## config.mk

```make
export PLATFORM = asap7
export DESIGN_NAME = spkr_dac_spi
export DESIGN_NICKNAME = d
export VERILOG_FILES = /design/src/rtl/spkr_dac_pkg.sv /design/src/rtl/spkr_dac_tick_gen.sv /design/src/rtl/spkr_dac_spi.sv
export SDC_FILE = /design/constraint.sdc
export NUM_CORES = 1
export LEC_CHECK = 0
export BUFFER_PORTS_ARGS = -buffer_cell BUFx2_ASAP7_75t_R
export CORE_UTILIZATION = 29
export CORNER = BC
export CTS_BUF_LIST = BUFx2_ASAP7_75t_R
export CTS_CLUSTER_DIAMETER = 15
export DETAILED_ROUTE_END_ITERATION = 16
export HOLD_SLACK_MARGIN = 5.0
export SLEW_MARGIN = 20
export SYNTH_ARGS = -nofsm -noshare
export SYNTH_HDL_FRONTEND = slang
export SYNTH_SLANG_ARGS = --single-unit
```

## constraint.sdc

```tcl
# times in ps, capacitances in fF
create_clock -name clk -period 370 [get_ports clk]
set_input_delay 55.5 -clock clk [delete_from_list [all_inputs] [get_ports clk]]
set_output_delay 55.5 -clock clk [all_outputs]
set_load 1 [all_outputs]
```

## src/rtl/spkr_dac_pkg.sv

```systemverilog
// Shared types and constants for the speaker DAC SPI output stage.
// Latency: n/a (package only).
// Backpressure: n/a (package only).
package spkr_dac_pkg;

   localparam int unsigned FRAME_W = 16;
   localparam int unsigned DATA_W  = 12;
   localparam int unsigned NUM_CH  = 4;

   // Buffered reference, 1x gain, channel active.
   localparam logic [1:0] CFG_BITS_DEF = 2'b11;

   typedef enum logic [2:0] {
      ST_IDLE  = 3'd0,
      ST_LOAD  = 3'd1,
      ST_SHIFT = 3'd2,
      ST_GAP   = 3'd3,
      ST_LDAC  = 3'd4
   } state_t;

   // DAC command word: channel address, config bits, then the 12-bit code.
   function automatic logic [FRAME_W-1:0] make_word(
      input logic [1:0]        idx,
      input logic [1:0]        cfg,
      input logic [DATA_W-1:0] data
   );
      return {idx, cfg, data};
   endfunction

endpackage

```

## src/rtl/spkr_dac_tick_gen.sv

```systemverilog
// Tick divider: one-clk tick pulse every CLK_DIV clks, restartable by a synchronous clear.
// Latency: first tick CLK_DIV clks after the last clear edge.
// Backpressure: none; free-running whenever clr is low.
//
// Ports:
//   clk    in  system clock
//   rst_n  in  synchronous active-low reset
//   clr    in  synchronous clear, counter forced to 0 on this edge
//   tick   out high for one clk when the counter reaches CLK_DIV-1
module spkr_dac_tick_gen #(
   parameter int unsigned CLK_DIV = 5
) (
   input  logic clk,
   input  logic rst_n,
   input  logic clr,
   output logic tick
);

   localparam int CW = (CLK_DIV > 1) ? $clog2(CLK_DIV) : 1;
   localparam logic [CW-1:0] LAST = CW'(CLK_DIV - 1);

   logic [CW-1:0] cnt_q;

   always_ff @(posedge clk) begin
      if (!rst_n || clr) begin
         cnt_q <= '0;
      end else if (cnt_q == LAST) begin
         cnt_q <= '0;
      end else begin
         cnt_q <= cnt_q + 1'b1;
      end
   end

   assign tick = (cnt_q == LAST);

endmodule

```

## src/rtl/spkr_dac_spi.sv

```systemverilog
// Snapshots four inverted speaker samples, sends them as four 16-bit SPI frames, then pulses LDAC.
// Latency: LDAC falls 133*CLK_DIV+4 clks and frame_done rises 134*CLK_DIV+4 clks after the accept edge.
// Backpressure: ready low while busy; strobes seen with ready low are dropped and counted (saturating).
//
// Ports:
//   clk, rst_n                 system clock, synchronous active-low reset
//   sample_valid, ch0..ch3     one-clk strobe with four 12-bit samples
//   ready, frame_done          idle indication, one-clk pulse on LDAC release
//   overrun_cnt                dropped-strobe count, saturates at 255, cleared only by reset
//   dac_sclk/mosi/cs_n/ldac_n  SPI mode 0 to the quad DAC plus its load strobe
module spkr_dac_spi
   import spkr_dac_pkg::*;
#(
   parameter int unsigned CLK_DIV  = 5,
   parameter logic [1:0]  CFG_BITS = CFG_BITS_DEF
) (
   input  logic              clk,
   input  logic              rst_n,
   input  logic              sample_valid,
   input  logic [DATA_W-1:0] ch0,
   input  logic [DATA_W-1:0] ch1,
   input  logic [DATA_W-1:0] ch2,
   input  logic [DATA_W-1:0] ch3,
   output logic              ready,
   output logic              frame_done,
   output logic [7:0]        overrun_cnt,
   output logic              dac_sclk,
   output logic              dac_mosi,
   output logic              dac_cs_n,
   output logic              dac_ldac_n
);

   localparam logic [3:0] LAST_BIT = 4'(FRAME_W - 1);
   localparam logic [1:0] LAST_CH  = 2'(NUM_CH - 1);

   state_t state_q, state_d;

   logic [NUM_CH-1:0][DATA_W-1:0] samp_q, samp_d;
   logic [1:0]                    ch_idx_q, ch_idx_d;
   logic [3:0]                    bit_cnt_q, bit_cnt_d;
   logic [FRAME_W-1:0]            shreg_q, shreg_d;
   logic                          tail_q, tail_d;
   logic                          ready_q, ready_d;
   logic                          frame_done_q, frame_done_d;
   logic [7:0]                    ovr_q, ovr_d;
   logic                          sclk_q, sclk_d;
   logic                          mosi_q, mosi_d;
   logic                          cs_n_q, cs_n_d;
   logic                          ldac_n_q, ldac_n_d;
   logic [FRAME_W-1:0]            load_word;
   logic                          tick;

   // Divider restarts while in LOAD so every channel's SCLK phase is identical.
   spkr_dac_tick_gen #(
      .CLK_DIV (CLK_DIV)
   ) u_tick (
      .clk   (clk),
      .rst_n (rst_n),
      .clr   (state_q == ST_LOAD),
      .tick  (tick)
   );

   // State and registered datapath/outputs.
   always_ff @(posedge clk) begin
      if (!rst_n) begin
         state_q      <= ST_IDLE;
         samp_q       <= '0;
         ch_idx_q     <= '0;
         bit_cnt_q    <= '0;
         shreg_q      <= '0;
         tail_q       <= 1'b0;
         ready_q      <= 1'b1;
         frame_done_q <= 1'b0;
         ovr_q        <= '0;
         sclk_q       <= 1'b0;
         mosi_q       <= 1'b0;
         cs_n_q       <= 1'b1;
         ldac_n_q     <= 1'b1;
      end else begin
         state_q      <= state_d;
         samp_q       <= samp_d;
         ch_idx_q     <= ch_idx_d;
         bit_cnt_q    <= bit_cnt_d;
         shreg_q      <= shreg_d;
         tail_q       <= tail_d;
         ready_q      <= ready_d;
         frame_done_q <= frame_done_d;
         ovr_q        <= ovr_d;
         sclk_q       <= sclk_d;
         mosi_q       <= mosi_d;
         cs_n_q       <= cs_n_d;
         ldac_n_q     <= ldac_n_d;
      end
   end

   // Next-state logic.
   always_comb begin
      state_d = state_q;
      case (state_q)
         ST_IDLE:  if (sample_valid) state_d = ST_LOAD;
         ST_LOAD:  state_d = ST_SHIFT;
         ST_SHIFT: if (tick && sclk_q && (bit_cnt_q == LAST_BIT)) state_d = ST_GAP;
         ST_GAP: begin
            if (tick) begin
               if (ch_idx_q != LAST_CH) begin
                  state_d = ST_LOAD;
               end else if (tail_q) begin
                  state_d = ST_LDAC;
               end
            end
         end
         ST_LDAC:  if (tick) state_d = ST_IDLE;
         default:  state_d = ST_IDLE;
      endcase
   end

   // Next values for the datapath and the registered outputs.
   always_comb begin
      samp_d       = samp_q;
      ch_idx_d     = ch_idx_q;
      bit_cnt_d    = bit_cnt_q;
      shreg_d      = shreg_q;
      tail_d       = tail_q;
      ready_d      = ready_q;
      frame_done_d = 1'b0;
      ovr_d        = ovr_q;
      sclk_d       = sclk_q;
      mosi_d       = mosi_q;
      cs_n_d       = cs_n_q;
      ldac_n_d     = ldac_n_q;
      load_word    = make_word(ch_idx_q, CFG_BITS, samp_q[ch_idx_q]);

      // ready is registered, so the frame_done edge itself still counts as busy.
      if (sample_valid && !ready_q && (ovr_q != 8'hFF)) begin
         ovr_d = ovr_q + 8'd1;
      end

      case (state_q)
         ST_IDLE: begin
            if (sample_valid) begin
               samp_d   = {ch3, ch2, ch1, ch0};
               ch_idx_d = '0;
               tail_d   = 1'b0;
               ready_d  = 1'b0;
            end
         end
         ST_LOAD: begin
            shreg_d   = load_word;
            mosi_d    = load_word[FRAME_W-1];
            cs_n_d    = 1'b0;
            sclk_d    = 1'b0;
            bit_cnt_d = '0;
         end
         ST_SHIFT: begin
            if (tick) begin
               if (!sclk_q) begin
                  sclk_d = 1'b1;
               end else begin
                  // Falling toggle: present the next bit, or close the frame after bit 0.
                  sclk_d = 1'b0;
                  if (bit_cnt_q == LAST_BIT) begin
                     cs_n_d = 1'b1;
                     mosi_d = 1'b0;
                  end else begin
                     shreg_d   = {shreg_q[FRAME_W-2:0], 1'b0};
                     mosi_d    = shreg_q[FRAME_W-2];
                     bit_cnt_d = bit_cnt_q + 4'd1;
                  end
               end
            end
         end
         ST_GAP: begin
            // After the last channel CS stays high for a second tick before LDAC,
            // so the DAC has settled the final word before the simultaneous update.
            if (tick) begin
               if (ch_idx_q != LAST_CH) begin
                  ch_idx_d = ch_idx_q + 2'd1;
               end else if (tail_q) begin
                  ldac_n_d = 1'b0;
               end else begin
                  tail_d = 1'b1;
               end
            end
         end
         ST_LDAC: begin
            if (tick) begin
               ldac_n_d     = 1'b1;
               frame_done_d = 1'b1;
               ready_d      = 1'b1;
            end
         end
         default: begin
            ready_d = 1'b1;
         end
      endcase
   end

   assign ready       = ready_q;
   assign frame_done  = frame_done_q;
   assign overrun_cnt = ovr_q;
   assign dac_sclk    = sclk_q;
   assign dac_mosi    = mosi_q;
   assign dac_cs_n    = cs_n_q;
   assign dac_ldac_n  = ldac_n_q;

endmodule

```

==> Word level (Yosys, flattened, before mapping) <==
Index checks and enable logic that the tools add are counted.
{ "word_totals": {"romBits": 0, "wordCells": 110, "output_inout_bits": 14, "ff_bits": 90, "n_memories": 0, "latch_bits": 0, "input_bits": 51, "mem_bits_rw": 0} }
{ "op_classes": {"n_eq_ne": 20, "n_shift": 0, "div_mod_pow": 0, "n_mux": 43, "n_addsub": 4, "magnitude_cmp": 1, "multipliers": 0, "reduce_logical": 24, "n_bitwise": 1} }
{ "op_table": {"columns": ["op", "count"], "rows": [
  ["15-bit 2-to-1 mux", 3],
  ["15-bit case mux with 2 select lines", 1],
  ["12-bit binary-select mux with 2-bit select", 1],
  ["2-bit != test, second input constant", 12],
  ["3-bit 2-to-1 mux", 6],
  ["1-bit 2-to-1 mux", 16],
  ["4-bit AND reduction", 4],
  ["3-bit case mux with 5 select lines", 1],
  ["12-bit 2-to-1 mux", 1],
  ["4-bit 2-to-1 mux", 3],
  ["1-bit case mux with 2 select lines", 5],
  ["5-bit AND reduction", 2],
  ["8-bit by 1-bit adder with 8-bit output, second input constant", 1],
  ["8-bit != test, second input constant", 1],
  ["4-bit case mux with 2 select lines", 1],
  ["3-bit by 2-bit == test with 1-bit output, second input constant", 2],
  ["3-bit == test, second input constant", 2],
  ["2-bit 2-to-1 mux", 3],
  ["2-bit AND reduction", 3],
  ["3-bit AND reduction", 2],
  ["2-bit nonzero test", 3],
  ["4-bit by 1-bit adder with 4-bit output, second input constant", 1],
  ["4-bit == test, second input constant", 1],
  ["1-bit logical AND", 4],
  ["13 further kinds", 14]
]} }

==> Longest topological paths before layout <==
Gate-level depths: netlist (run 1).
{ "logic_depth": {"word_depth": 5, "depth_mapped": 7, "depth_no_buf": 5} }

==> Cells and area by module <==
Synthesis (run 1) repeated with hierarchy kept, for this count alone.
{ "hier_totals": {"hier_cells": 487, "area_unflattened_um2": 63.000} }
{ "modules_own_cells": {"columns": ["module", "cells_each", "area_per_inst_um2", "seq_area_each_um2", "n_inst"], "rows": [
  ["spkr_dac_spi", 473, 61.032, 25.369, 1],
  ["spkr_dac_tick_gen", 14, 1.968, 0.875, 1]
]} }

==> Worst setup path after synthesis (run 1) <==
Ideal clock, no wire load.
{ "synth_timing": {"path_type": "input port to flip-flop", "startpoint": "input port rst_n", "endpoint": "register shreg_q[12]", "required_time_ps": 355.7, "arrival_ps": 169.7, "cell_stages": 5, "path_slack_ps": 186.1, "path_cell_list": "BUFx2 INVx1 BUFx2 AO21x1 AOI211x1"} }
{ "synth_lines": {"columns": ["element", "line_no", "rtl"], "rows": [
  ["from (decl)", "spkr_dac_spi.sv:18", "input logic rst_n,"],
  ["to (signal assigned)", "spkr_dac_spi.sv:84", "shreg_q <= shreg_d;"],
  ["to (decl)", "spkr_dac_spi.sv:41", "logic [FRAME_W-1:0] shreg_q, shreg_d;"]
]} }

==> Final worst setup path (run 1) <==
{ "layout_timing": {"startpoint": "register state_q[0]", "endpoint": "register samp_q[9] (netlist name)"} }
{ "layout_between": {"elab_chain_len": 2} }
{ "layout_rtl": {"columns": ["element", "line_no", "rtl"], "rows": [
  ["from (decl)", "spkr_dac_spi.sv:36", "state_t state_q, state_d;"],
  ["from (signal assigned)", "spkr_dac_spi.sv:80", "state_q <= state_d;"],
  ["3-bit zero test", "spkr_dac_spi.sv:138", "case (state_q)"],
  ["2-bit AND reduction (no source line)", null, null],
  ["to (signal assigned)", "spkr_dac_spi.sv:81", "samp_q <= samp_d;"],
  ["to (decl)", "spkr_dac_spi.sv:38", "logic [NUM_CH-1:0][DATA_W-1:0] samp_q, samp_d;"]
]} }
Every way passes these cells.
A chain may end at the register's enable or synchronous reset.

==> key figures, run 1 <==
Drt
  – Post-DR vias/cell: 7.025
  – Drt wl/cell: between 2 and 2.5 µm
  – DR pass1 iterations: 4
  – Final WL: 1.299 mm
  – Residual DRC: 0
  – DR vias: approximately 4500
  – Starting DRT DRC Count: 125
  – Antenna Nets Post-Route: 0

Floorplanning
  – Die Y: roughly 17 µm
  – I/O pin total: 65
  – Die area: 279.2 µm²
  – Core Box Area: 213.4 µm²
  – Initial core utilization: 0.2940
  – Die Wd: 16.71 µm
  – Num rows: 54

Critical path
  – WP buf/inv: 2
  – CP max FO: 44
  – Stages on the worst setup path: 6
  – Worst r2r path cells: 6
  – Delay-heaviest family, CP: simple AND/OR/NAND/NOR gates
  – R2R Path Start: state_q[0]
  – R2R Path End: samp_q[9]
  – Max incr delay on CP: 67 ps
  – CP required: 411 ps
  – Startpoint Class: flop
  – Critical path startpoint: state_q[0]
  – Cell Chain, Critical Path: AND3x1 > BUFx3 > NAND2x2 > BUFx6f > NAND2x1 > OA211x2
  – Crit. End Element: flop
  – Crit path capture: samp_q[9]
  – Crit Path Class: reg -> reg
  – FF-to-FF setup slack: roughly 110 ps
  – Slowest cell on the critical path: DFFHQNx1
  – Crit path arrival time: 297 ps

Global routing
  – GRT Util Overall: 0.05717
  – Largest net degree at the start of global routing: 51
  – Grt total ovfl: 0
  – Vias in the first global route: 4225
  – First-pass GRT wire length: between 2 and 2.5 mm

Clock tree
  – CTS Buffer Depth: 2
  – Depth of the CTS H-tree: 3
  – CTS-repair resized insts: 0
  – # clock sinks: 90
  – Later-pin clock latency in the skew report: 50 ps
  – CTS tree: done
  – Postcts setup bufs: 0
  – Clock Pin Slew Worst Setup and Hold Paths: 35 ps
  – CTS Buf Count: 9
  – Post-cts hold buffer count: 0
  – Clk root buf: BUFx2

Synth
  – Yosys warnings: 1
  – Syn avg cell area: around 0.13 µm²
  – Cell with the most instances after synthesis: DFFHQNx1
  – Instance count of the mapped netlist: approximately 490
  – #FFs+latches synth: 90
  – Post-synthesis net count: 538
  – Top_reg_cell synth: DFFHQNx1
  – Post-synth ARST share: 0
  – Mapped Area: ~63 µm²
  – Largest area contributor in the netlist: DFFHQNx1
  – Register area share after synthesis: 0.4183
  – Post-synth top cells: DFFHQNx1, OA211x2, NAND2x1
  – Post-synth top area share: 0.4183
  – Ranking of synthesized cells by area: DFFHQNx1, OA211x2, NAND2x1
  – Synth cell types: 30

Worst hold path
  – Worst min path class: in -> reg

Final layout
  – Fillers: 1012
  – Diodes inserted: 0
  – NumNets Final: 581
  – Synth-to-Final Area Change: 10.57%
  – Fraction of layout cells with a size suffix above 1: 0.3757
  – Final instance area: 69.37 µm²

STA
  – Final hold vios: 0
  – WHS: 20.97 ps
  – Clock Skew: 4.414 ps
  – Period minus WS final: 255.3 ps
  – Total Neg Setup Slack: 0 ps
  – Final worst slack: 114.7 ps
  – Final worst-path cycle share: 0.6899
  – Rel. slew slack: 0.5175
  – Slew @ Worst Pin: 154.4 ps
  – Fmax: 3.918 GHz
  – RSZ-0062 raised after global routing: no
  – Max Slew Vio Count: 0
  – Final count of negative-setup-slack endpoints: 0

Power and ir drop
  – Max IR drop VDD: 3.033 mV
  – Combinational cell fraction of total power: 0.406
  – Clk pwr share: 0.139
  – Tot Pwr: 1300 µW
  – Sw Ratio: 0.3536
  – Internal: about 840 µW
  – Switching power: ~460 µW
  – Pleak: 0.04242 µW
  – Seq pwr share: 0.455
  – Pwr/cell area: 18740 nW/µm²

Placed design
  – Detailed Place HPWL: 910.3 µm
  – Routability cong.: 0.5343
  – PortBufs: between 60 and 70
  – Pre-CTS setup slack: 123.7 ps
  – Placed Area: 68.16 µm²

Flow run
  – MaxCap Viol Count: 0

Outcome
  – Status: finished clean
-- cells in the final DEF (no fill, tap or decap), drive strengths merged --
cell type  count
NOR2          18
AO221          1
XOR2           2
NAND2         68
OA21           7
OR2            5
AND2          10
OA211         84
BUF           80
AOI211         3
AND4           5
AND3          15
OR3           19
DFFHQN        90
AO32          12
AOI21          3
AO22           1
OR4            6
XNOR2          2
OR5            3
INV           59
AOI221         1
AO21          36
OAI21          5
-- worst register-to-register path, stage delays in order (launching register included) --
cell and delay, ps:
DFFHQNx1 67, AND3x1 26, BUFx3 28, NAND2x2 37, BUFx6f 29, NAND2x1 38, OA211x2 21
-- worst min-delay path by stage --
stage	from	end	slack [ps]	depth (start not counted)
finish	ch2[2]	samp_q[26]	21	2
global route	ch2[3]	samp_q[27]	16	2
CTS	ch2[0]	samp_q[24]	19	2
detailed placement	overrun_cnt[7]	overrun_cnt[7]	39	1
global placement	overrun_cnt[7]	overrun_cnt[7]	39	1
floorplan	bit_cnt_q[3]	bit_cnt_q[3]	37	1
-- flip-flops by register name (all words and copies together), names as in the netlist --
name,count
ready,1
overrun_cnt,8
dac_cs_n,1
u_tick.cnt_q,3
dac_ldac_n,1
shreg_q,15
tail_q,1
state_q,3
dac_sclk,1
ch_idx_q,2
bit_cnt_q,4
frame_done,1
dac_mosi,1
samp_q,48
-- per-layer routing --
| layer | global-route usage | share of wire | vias up | wire length [µm] |
|---|---|---|---|---|
| M7 | 0 | 0 | - | 0 |
| M6 | 0 | 0 | 0 | 0 |
| M5 | 0.02300 | 0.038 | 0 | 50 |
| M4 | 0.01536 | 0.061 | 53 | 79 |
| M3 | 0.1080 | 0.48 | 211 | 625 |
| M2 | 0.1336 | 0.42 | 2460 | 545 |
| M1 | - | - | 1793 | - |
-- power by group through the flow --
stage                     Combinational (µW)  Clock [µW]  Sequential, µW
final                                    528         181             591
after floorplan                          500           0             590
after global placement                   521           0             606
after CTS                                528         184             591
after detailed placement                 526           0             606
after global routing                     555         194             597
-- area by class of cell --
type	instances	area (µm²)	area share
clock buffers	9	0.6561	0.009458
clock inverters	7	0.5540	0.007987
inverters	52	2.289	0.03300
multi-input cells	306	31.14	0.4489
flip-flops and latches	90	26.24	0.3783
well taps	108	3.149	0.04540
repair buffers	71	5.336	0.07692
-- stage by stage --
step                instances  utilization
floorplan                 487            -
global placement          627       0.3195
detailed placement        627       0.3195
CTS                       643       0.3251
global route              643       0.3251
finish                    643       0.3251
-- cells by family (layout without fill, tap and decap cells) --
family	after synthesis	in the layout	synth area share
and+or+nand+nor	149	149	0.2143
DFF	90	90	0.4183
AOI/OAI and AO/OA	153	153	0.2710
buffers and inverters	91	139	0.08622
xor gates and xnor gates	4	4	0.01023
(Power assumes the default switching activity.)
==> run 2: changes to the inputs <==
Clock period 370 ps to 250 ps, I/O delays scaled along.
==> run 2 against run 1 <==
Against the previous run: critical path depth decreased by 1; combinational power increased by 55%; first-iteration DRC count increased by 18%; via count increased by 4.8%; die area unchanged; clock power increased by 49%; worst hold slack got worse by 5.7 ps; total power increased by 50%.
==> key figures, run 2 (synthesis gave the netlist of run 1 again) <==
Outcome
  – Status: finished clean

Drt
  – DR vias: 4734 (+4.8%)
  – DR pass1 iterations: 4 (unchanged)
  – Final WL: 1.321 mm (+1.7%)
  – Post-DR vias/cell: 6.802 (-3.2%)
  – Antenna Nets Post-Route: 0 (unchanged)
  – M4 wire length: 92 µm (+16%)
  – Starting DRT DRC Count: 148 (+18%)
  – M3 Wirelength: 642 µm (+2.7%)
  – Max layer used: M5
  – Residual DRC: 0 (unchanged)
  – M2 WL: 542 µm (-0.55%)
  – Drt wl/cell: 1.898 µm (-6.1%)

Clock tree
  – CTS Buf Count: 9 (unchanged)
  – Later-pin clock latency in the skew report: 51 ps (about the same)
  – Postcts setup bufs: 0 (unchanged)
  – Clk root buf: BUFx2
  – Clock Pin Slew Worst Setup and Hold Paths: 35 ps (about the same)
  – CTS Buffer Depth: 2 (unchanged)
  – CTS-repair resized insts: 0 (unchanged)
  – Depth of the CTS H-tree: 3 (unchanged)
  – # clock sinks: 90 (unchanged)
  – CTS tree: done

Critical path
  – CP required: 289 ps (-123 ps)
  – Crit. End Element: flop
  – Cell Chain, Critical Path: INVx1 > OR3x1 > OA21x2 > OR4x1 > AOI21x1
  – Crit path arrival time: 254 ps (-43 ps)
  – Slowest cell on the critical path: DFFHQNx1
  – Startpoint Class: flop
  – Crit Path Class: reg -> reg
  – Max incr delay on CP: 61 ps (-6 ps)
  – CP max FO: 11 (-75%)

STA
  – Slew @ Worst Pin: 123.0 ps (-31.40 ps)
  – RSZ-0062 raised after global routing: no
  – Final worst-path cycle share: 0.8604 (+0.1705)
  – Max Slew Vio Count: 0 (unchanged)
  – Final count of negative-setup-slack endpoints: 0 (unchanged)
  – Final hold vios: 0 (unchanged)
  – Period minus WS final: 215.1 ps (-40.16 ps)
  – Rel. slew slack: 0.6157 (+0.09813)
  – Clock Skew: 5.366 ps (+0.9525 ps)
  – Fmax: 4.649 GHz (+19%)
  – Total Neg Setup Slack: 0 ps (unchanged)

Floorplanning
  – Num rows: 54 (unchanged)
  – I/O pin total: 65 (unchanged)
  – Die area: 279.2 µm² (unchanged)
  – Initial core utilization: 0.2940 (unchanged)
  – Die Wd: 16.71 µm (unchanged)
  – Die Y: 16.71 µm (unchanged)
  – Core Box Area: 213.4 µm² (unchanged)

Power and ir drop
  – Max IR drop VDD: 4.677 mV (+54%)
  – Sw Ratio: 0.3509 (-0.002757)
  – Pleak: 0.04541 µW (+7.1%)
  – Pwr/cell area: 26510 nW/µm² (+41%)
  – Switching power: 685.7 µW (+49%)
  – Internal: 1269 µW (+51%)
  – Combinational cell fraction of total power: 0.419 (+0.013)
  – Seq pwr share: 0.443 (-0.012)
  – Clk pwr share: 0.138 (about the same)

Global routing
  – Vias in the first global route: 4612 (+9.2%)
  – GRT Util Overall: 0.05944 (+0.002269)
  – Largest net degree at the start of global routing: 70 (+37%)
  – Grt total ovfl: 0 (unchanged)
  – First-pass GRT wire length: 2.175 mm (+4.9%)

Final layout
  – Synth-to-Final Area Change: 17.50%
  – Diodes inserted: 0 (unchanged)
  – NumNets Final: 634 (+9.1%)
  – Fraction of layout cells with a size suffix above 1: 0.4320 (+0.05627)
  – Max reg flops: 48 (unchanged)
  – Most frequent cells in the layout: BUFx2, DFFHQNx1, OA211x2, NAND2x1, INVx1
  – Leading cell type in the layout, fill and taps excluded: BUFx2
  – Final instance area: 73.72 µm² (+6.3%)
  – Top reg by flops: samp_q

Worst hold path
  – Worst min path class: in -> reg

Flow run
  – MaxCap Viol Count: 0 (unchanged)

Placed design
  – Routability cong.: 0.5337 (-0.11%)
  – PortBufs: 64 (unchanged)
  – Detailed Place HPWL: 918.9 µm (+0.94%)
  – Placed Area: 68.77 µm² (+0.90%)
==> run 2: cell types whose count changed in the layout (fill, tap and decap cells not counted) <==
cell	previous run	this run
BUFx2	73	122
BUFx3	6	8
BUFx6f	1	4
CKINVDCx5p33	0	1
INVx3	3	1
INVx4	0	1
INVx5	1	0
==> run 2: per-stage QoR <==
stage,hold WS [ps],utilization,total power (µW),worst slack (ps),instances
2_1_floorplan,37.12,-,1614,66.87,487
3_3_place_gp,38.45,0.3223,1680,47.73,632
3_5_place_dp,39.44,0.3223,1688,43.79,632
4_1_cts,12.24,0.3455,1965,39.59,696
5_1_grt,9.818,0.3455,2027,29.71,696
6_report,15.26,0.3455,1954,34.90,696
==> run 2: worst max-delay path, delay by kind of cell, from the launching register on <==
family                 cells  cell delay, ps
AND/OR/NAND/NOR            2              74
flip-flops                 1              61
AO/OA/AOI/OAI              2              38
buffers and inverters      1              28
==> run 2: cell type report <==
| class | count | area [µm²] |
|---|---|---|
| tap | 108 | 3.149 |
| sequential | 90 | 26.24 |
| clock buffer | 10 | 0.7290 |
| multi-input combinational | 306 | 31.14 |
| timing repair buffer | 124 | 9.448 |
| clock inverter | 6 | 0.7144 |
| fill | 1013 | 139.6 |
| inverter | 52 | 2.289 |
==> run 2: worst paths after layout <==
check,from,endpoint,slack [ps],cells past startpoint
worst min register to register,bit_cnt_q[3],bit_cnt_q[3],41,1
worst min-delay path,ch0[0],samp_q[0],15,3
worst max-delay path,state_q[2],bit_cnt_q[3],35,5
worst max register to register,state_q[2],bit_cnt_q[3],35,5
==> run 2: metal layers <==
layer	global-route usage	vias to the layer above
M4	0.01661	51
M1	-	1899
M5	0.02054	0
M2	0.1357	2556
M3	0.1170	228
M6	0	0
M7	0	-
==> run 2: power by group through the flow <==
stage               Clock [µW]  Combinational (µW)  Sequential (µW)
finish                     269                 819              866
global route               291                 861              875
CTS                        278                 820              867
detailed placement           0                 799              889
global placement             0                 791              889
floorplan                    0                 741              873
==> run 2: what timing repair did <==
action                                  in CTS  in global routing
endpoints found under the setup margin       0                  0
hold endpoints to repair                    48                  0
hold buffers                                48                  0
==> run 3: changes to the inputs <==
Settings changed: CORE_UTILIZATION 29 to 50, PLACE_DENSITY from default to 0.72.
==> run 3 against run 2 <==
Against the previous run: core utilization rose by 24 points; global-route usage increased by 2.7 points; total power shrank 1.7%; fmax up 6.9%; cell count decreased by 3.7%; largest power group unchanged; clock-buffer cell count rose by 3.
==> key figures, run 3 (synthesis gave the netlist of run 1 again) <==
Outcome
  – Status: finished clean

STA
  – Final worst slack: 48.75 ps (+13.85 ps)
  – Max Slew Vio Count: 0 (unchanged)
  – Period minus WS final: 201.3 ps (-13.85 ps)
  – RSZ-0062 raised after global routing: no
  – Clock Skew: 4.595 ps (-0.7715 ps)
  – Total Neg Setup Slack: 0 ps (unchanged)
  – Fmax: 4.969 GHz (+6.9%)
  – Slew @ Worst Pin: 86.31 ps (-36.68 ps)
  – Final hold vios: 0 (unchanged)
  – Final count of negative-setup-slack endpoints: 0 (unchanged)
  – Rel. slew slack: 0.7303 (+0.1146)
  – Final worst-path cycle share: 0.8050 (-0.05540)

Clock tree
  – Postcts setup bufs: 0 (unchanged)
  – Clock Pin Slew Worst Setup and Hold Paths: 30 ps (-5 ps)
  – CTS tree: done
  – Clk root buf: BUFx2
  – CTS-repair resized insts: 0 (unchanged)
  – CTS Buffer Depth: 2 (unchanged)
  – Later-pin clock latency in the skew report: 49 ps (-2 ps)
  – CTS Buf Count: 9 (unchanged)
  – Depth of the CTS H-tree: 3 (unchanged)
  – # clock sinks: 90 (unchanged)

Power and ir drop
  – Max IR drop VDD: 11.36 mV (+140%)
  – Pleak: 0.04502 µW (-0.86%)
  – Pwr/cell area: 26500 nW/µm² (about the same)
  – Tot Pwr: 1921 µW (-1.7%)

Drt
  – Post-DR vias/cell: 7.101 (+4.4%)
  – Starting DRT DRC Count: 185 (+25%)
  – Residual DRC: 0 (unchanged)
  – Final WL: 1.206 mm (-8.7%)
  – DR pass1 iterations: 4 (unchanged)
  – DR vias: 4758 (+0.51%)
  – Drt wl/cell: 1.800 µm (-5.2%)
  – Antenna Nets Post-Route: 0 (unchanged)

Floorplanning
  – Die Wd: 13.20 µm (-21%)
  – Die area: 174.3 µm² (-38%)
  – I/O pin total: 65 (unchanged)
  – Core Box Area: 123.1 µm² (-42%)
  – Num rows: 41 (-24%)
  – Initial core utilization: 0.5095 (+0.2154)
  – Die Y: 13.20 µm (-21%)

Final layout
  – Max reg flops: 48 (unchanged)
  – Most frequent cells in the layout: BUFx2, DFFHQNx1, OA211x2, NAND2x1, INVx1
  – NumNets Final: 634 (unchanged)
  – Final instance area: 72.49 µm² (-1.7%)
  – Fraction of layout cells with a size suffix above 1: 0.4320 (unchanged)
  – Top reg by flops: samp_q
  – Synth-to-Final Area Change: 15.55%
  – Diodes inserted: 0 (unchanged)
  – Final core occ: 0.5887 (+0.2432)
  – Leading cell type in the layout, fill and taps excluded: BUFx2

Critical path
  – Crit path arrival time: 239 ps (-14 ps)
  – Slowest cell on the critical path: DFFHQNx1
  – Max incr delay on CP: 65 ps (+4 ps)
  – Cell Chain, Critical Path: INVx2 > OR3x1 > OA21x2 > OR4x1 > AOI21x1
  – CP max FO: 11 (unchanged)
  – CP required: 288 ps (about the same)
  – Delay-heaviest family, CP: simple AND/OR/NAND/NOR gates
  – WP buf/inv: 1 (unchanged)
  – Crit. End Element: flop
  – Crit Path Class: reg -> reg
  – Startpoint Class: flop

Placed design
  – Placed Area: 67.84 µm² (-1.4%)
  – Routability cong.: 0.5309 (-0.52%)
  – Pre-CTS setup slack: 54.62 ps (+10.83 ps)
  – PortBufs: 64 (unchanged)
  – Detailed Place HPWL: 830.6 µm (-9.6%)

Flow run
  – MaxCap Viol Count: 0 (unchanged)

Global routing
  – First-pass GRT wire length: 1.979 mm (-9.0%)
  – Grt total ovfl: 0 (unchanged)
  – Vias in the first global route: 4301 (-6.7%)
  – Largest net degree at the start of global routing: 41 (-41%)
  – GRT Util Overall: 0.08614 (+0.02670)

Worst hold path
  – Worst min path class: in -> reg
## run 3: changes by cell type in the layout (fill, tap and decap cells not counted), sizes merged
cell	change
CKINVDC	-1
INV	-2
BUF	+3
## run 3: worst min-delay path: stages
cell	delay (ps)
BUFx2	10
BUFx2	12
OA211x2	21
## run 3: timing repair
action | in CTS | in global routing
setup endpoints to repair | 0 | 0
hold endpoints to repair | 41 | 7
hold buffers | 41 | 7
## run 3: where the power goes
| group | internal [µW] | switching, µW |
|---|---|---|
| registers | 773 | 101 |
| logic | 417 | 378 |
| clock network | 74.2 | 178 |
| total | 1260 | 657 |
## run 3: path summary, 6_finish.rpt
kind                        from              to  slack, ps  depth (start not counted)
setup / recovery      state_q[1]    bit_cnt_q[3]         49                          5
hold / removal            ch2[4]      samp_q[28]         18                          3
setup reg to reg      state_q[1]    bit_cnt_q[3]         49                          5
hold reg to reg   overrun_cnt[7]  overrun_cnt[7]         41                          1
## run 3: final cells by class
cell class                      instances  area [µm²]
Clock inverter                          3      0.2041
Fill cell                             661       50.65
Tap cell                               82       2.391
Inverter                               52       2.289
Timing Repair Buffer                  124       9.273
Clock buffer                           13      0.9477
Multi-Input combinational cell        306       31.14
Sequential cell                        90       26.24
## run 3: metrics by stage
stage / hold WS, ps / cells
2_1_floorplan: 37.12 / 487
3_3_place_gp: 38.63 / 606
3_5_place_dp: 38.74 / 606
4_1_cts: 5.127 / 663
5_1_grt: 13.54 / 670
6_report: 17.74 / 670
## run 3: metal layers
layer	wire length [µm]	vias up	share of wire	global-route usage
M4	107	51	0.089	0.02350
M5	51	0	0.042	0.03679
M3	567	273	0.47	0.1575
M2	479	2535	0.40	0.2073
M6	0	0	0	0
M7	0	-	0	0
M1	-	1899	-	-
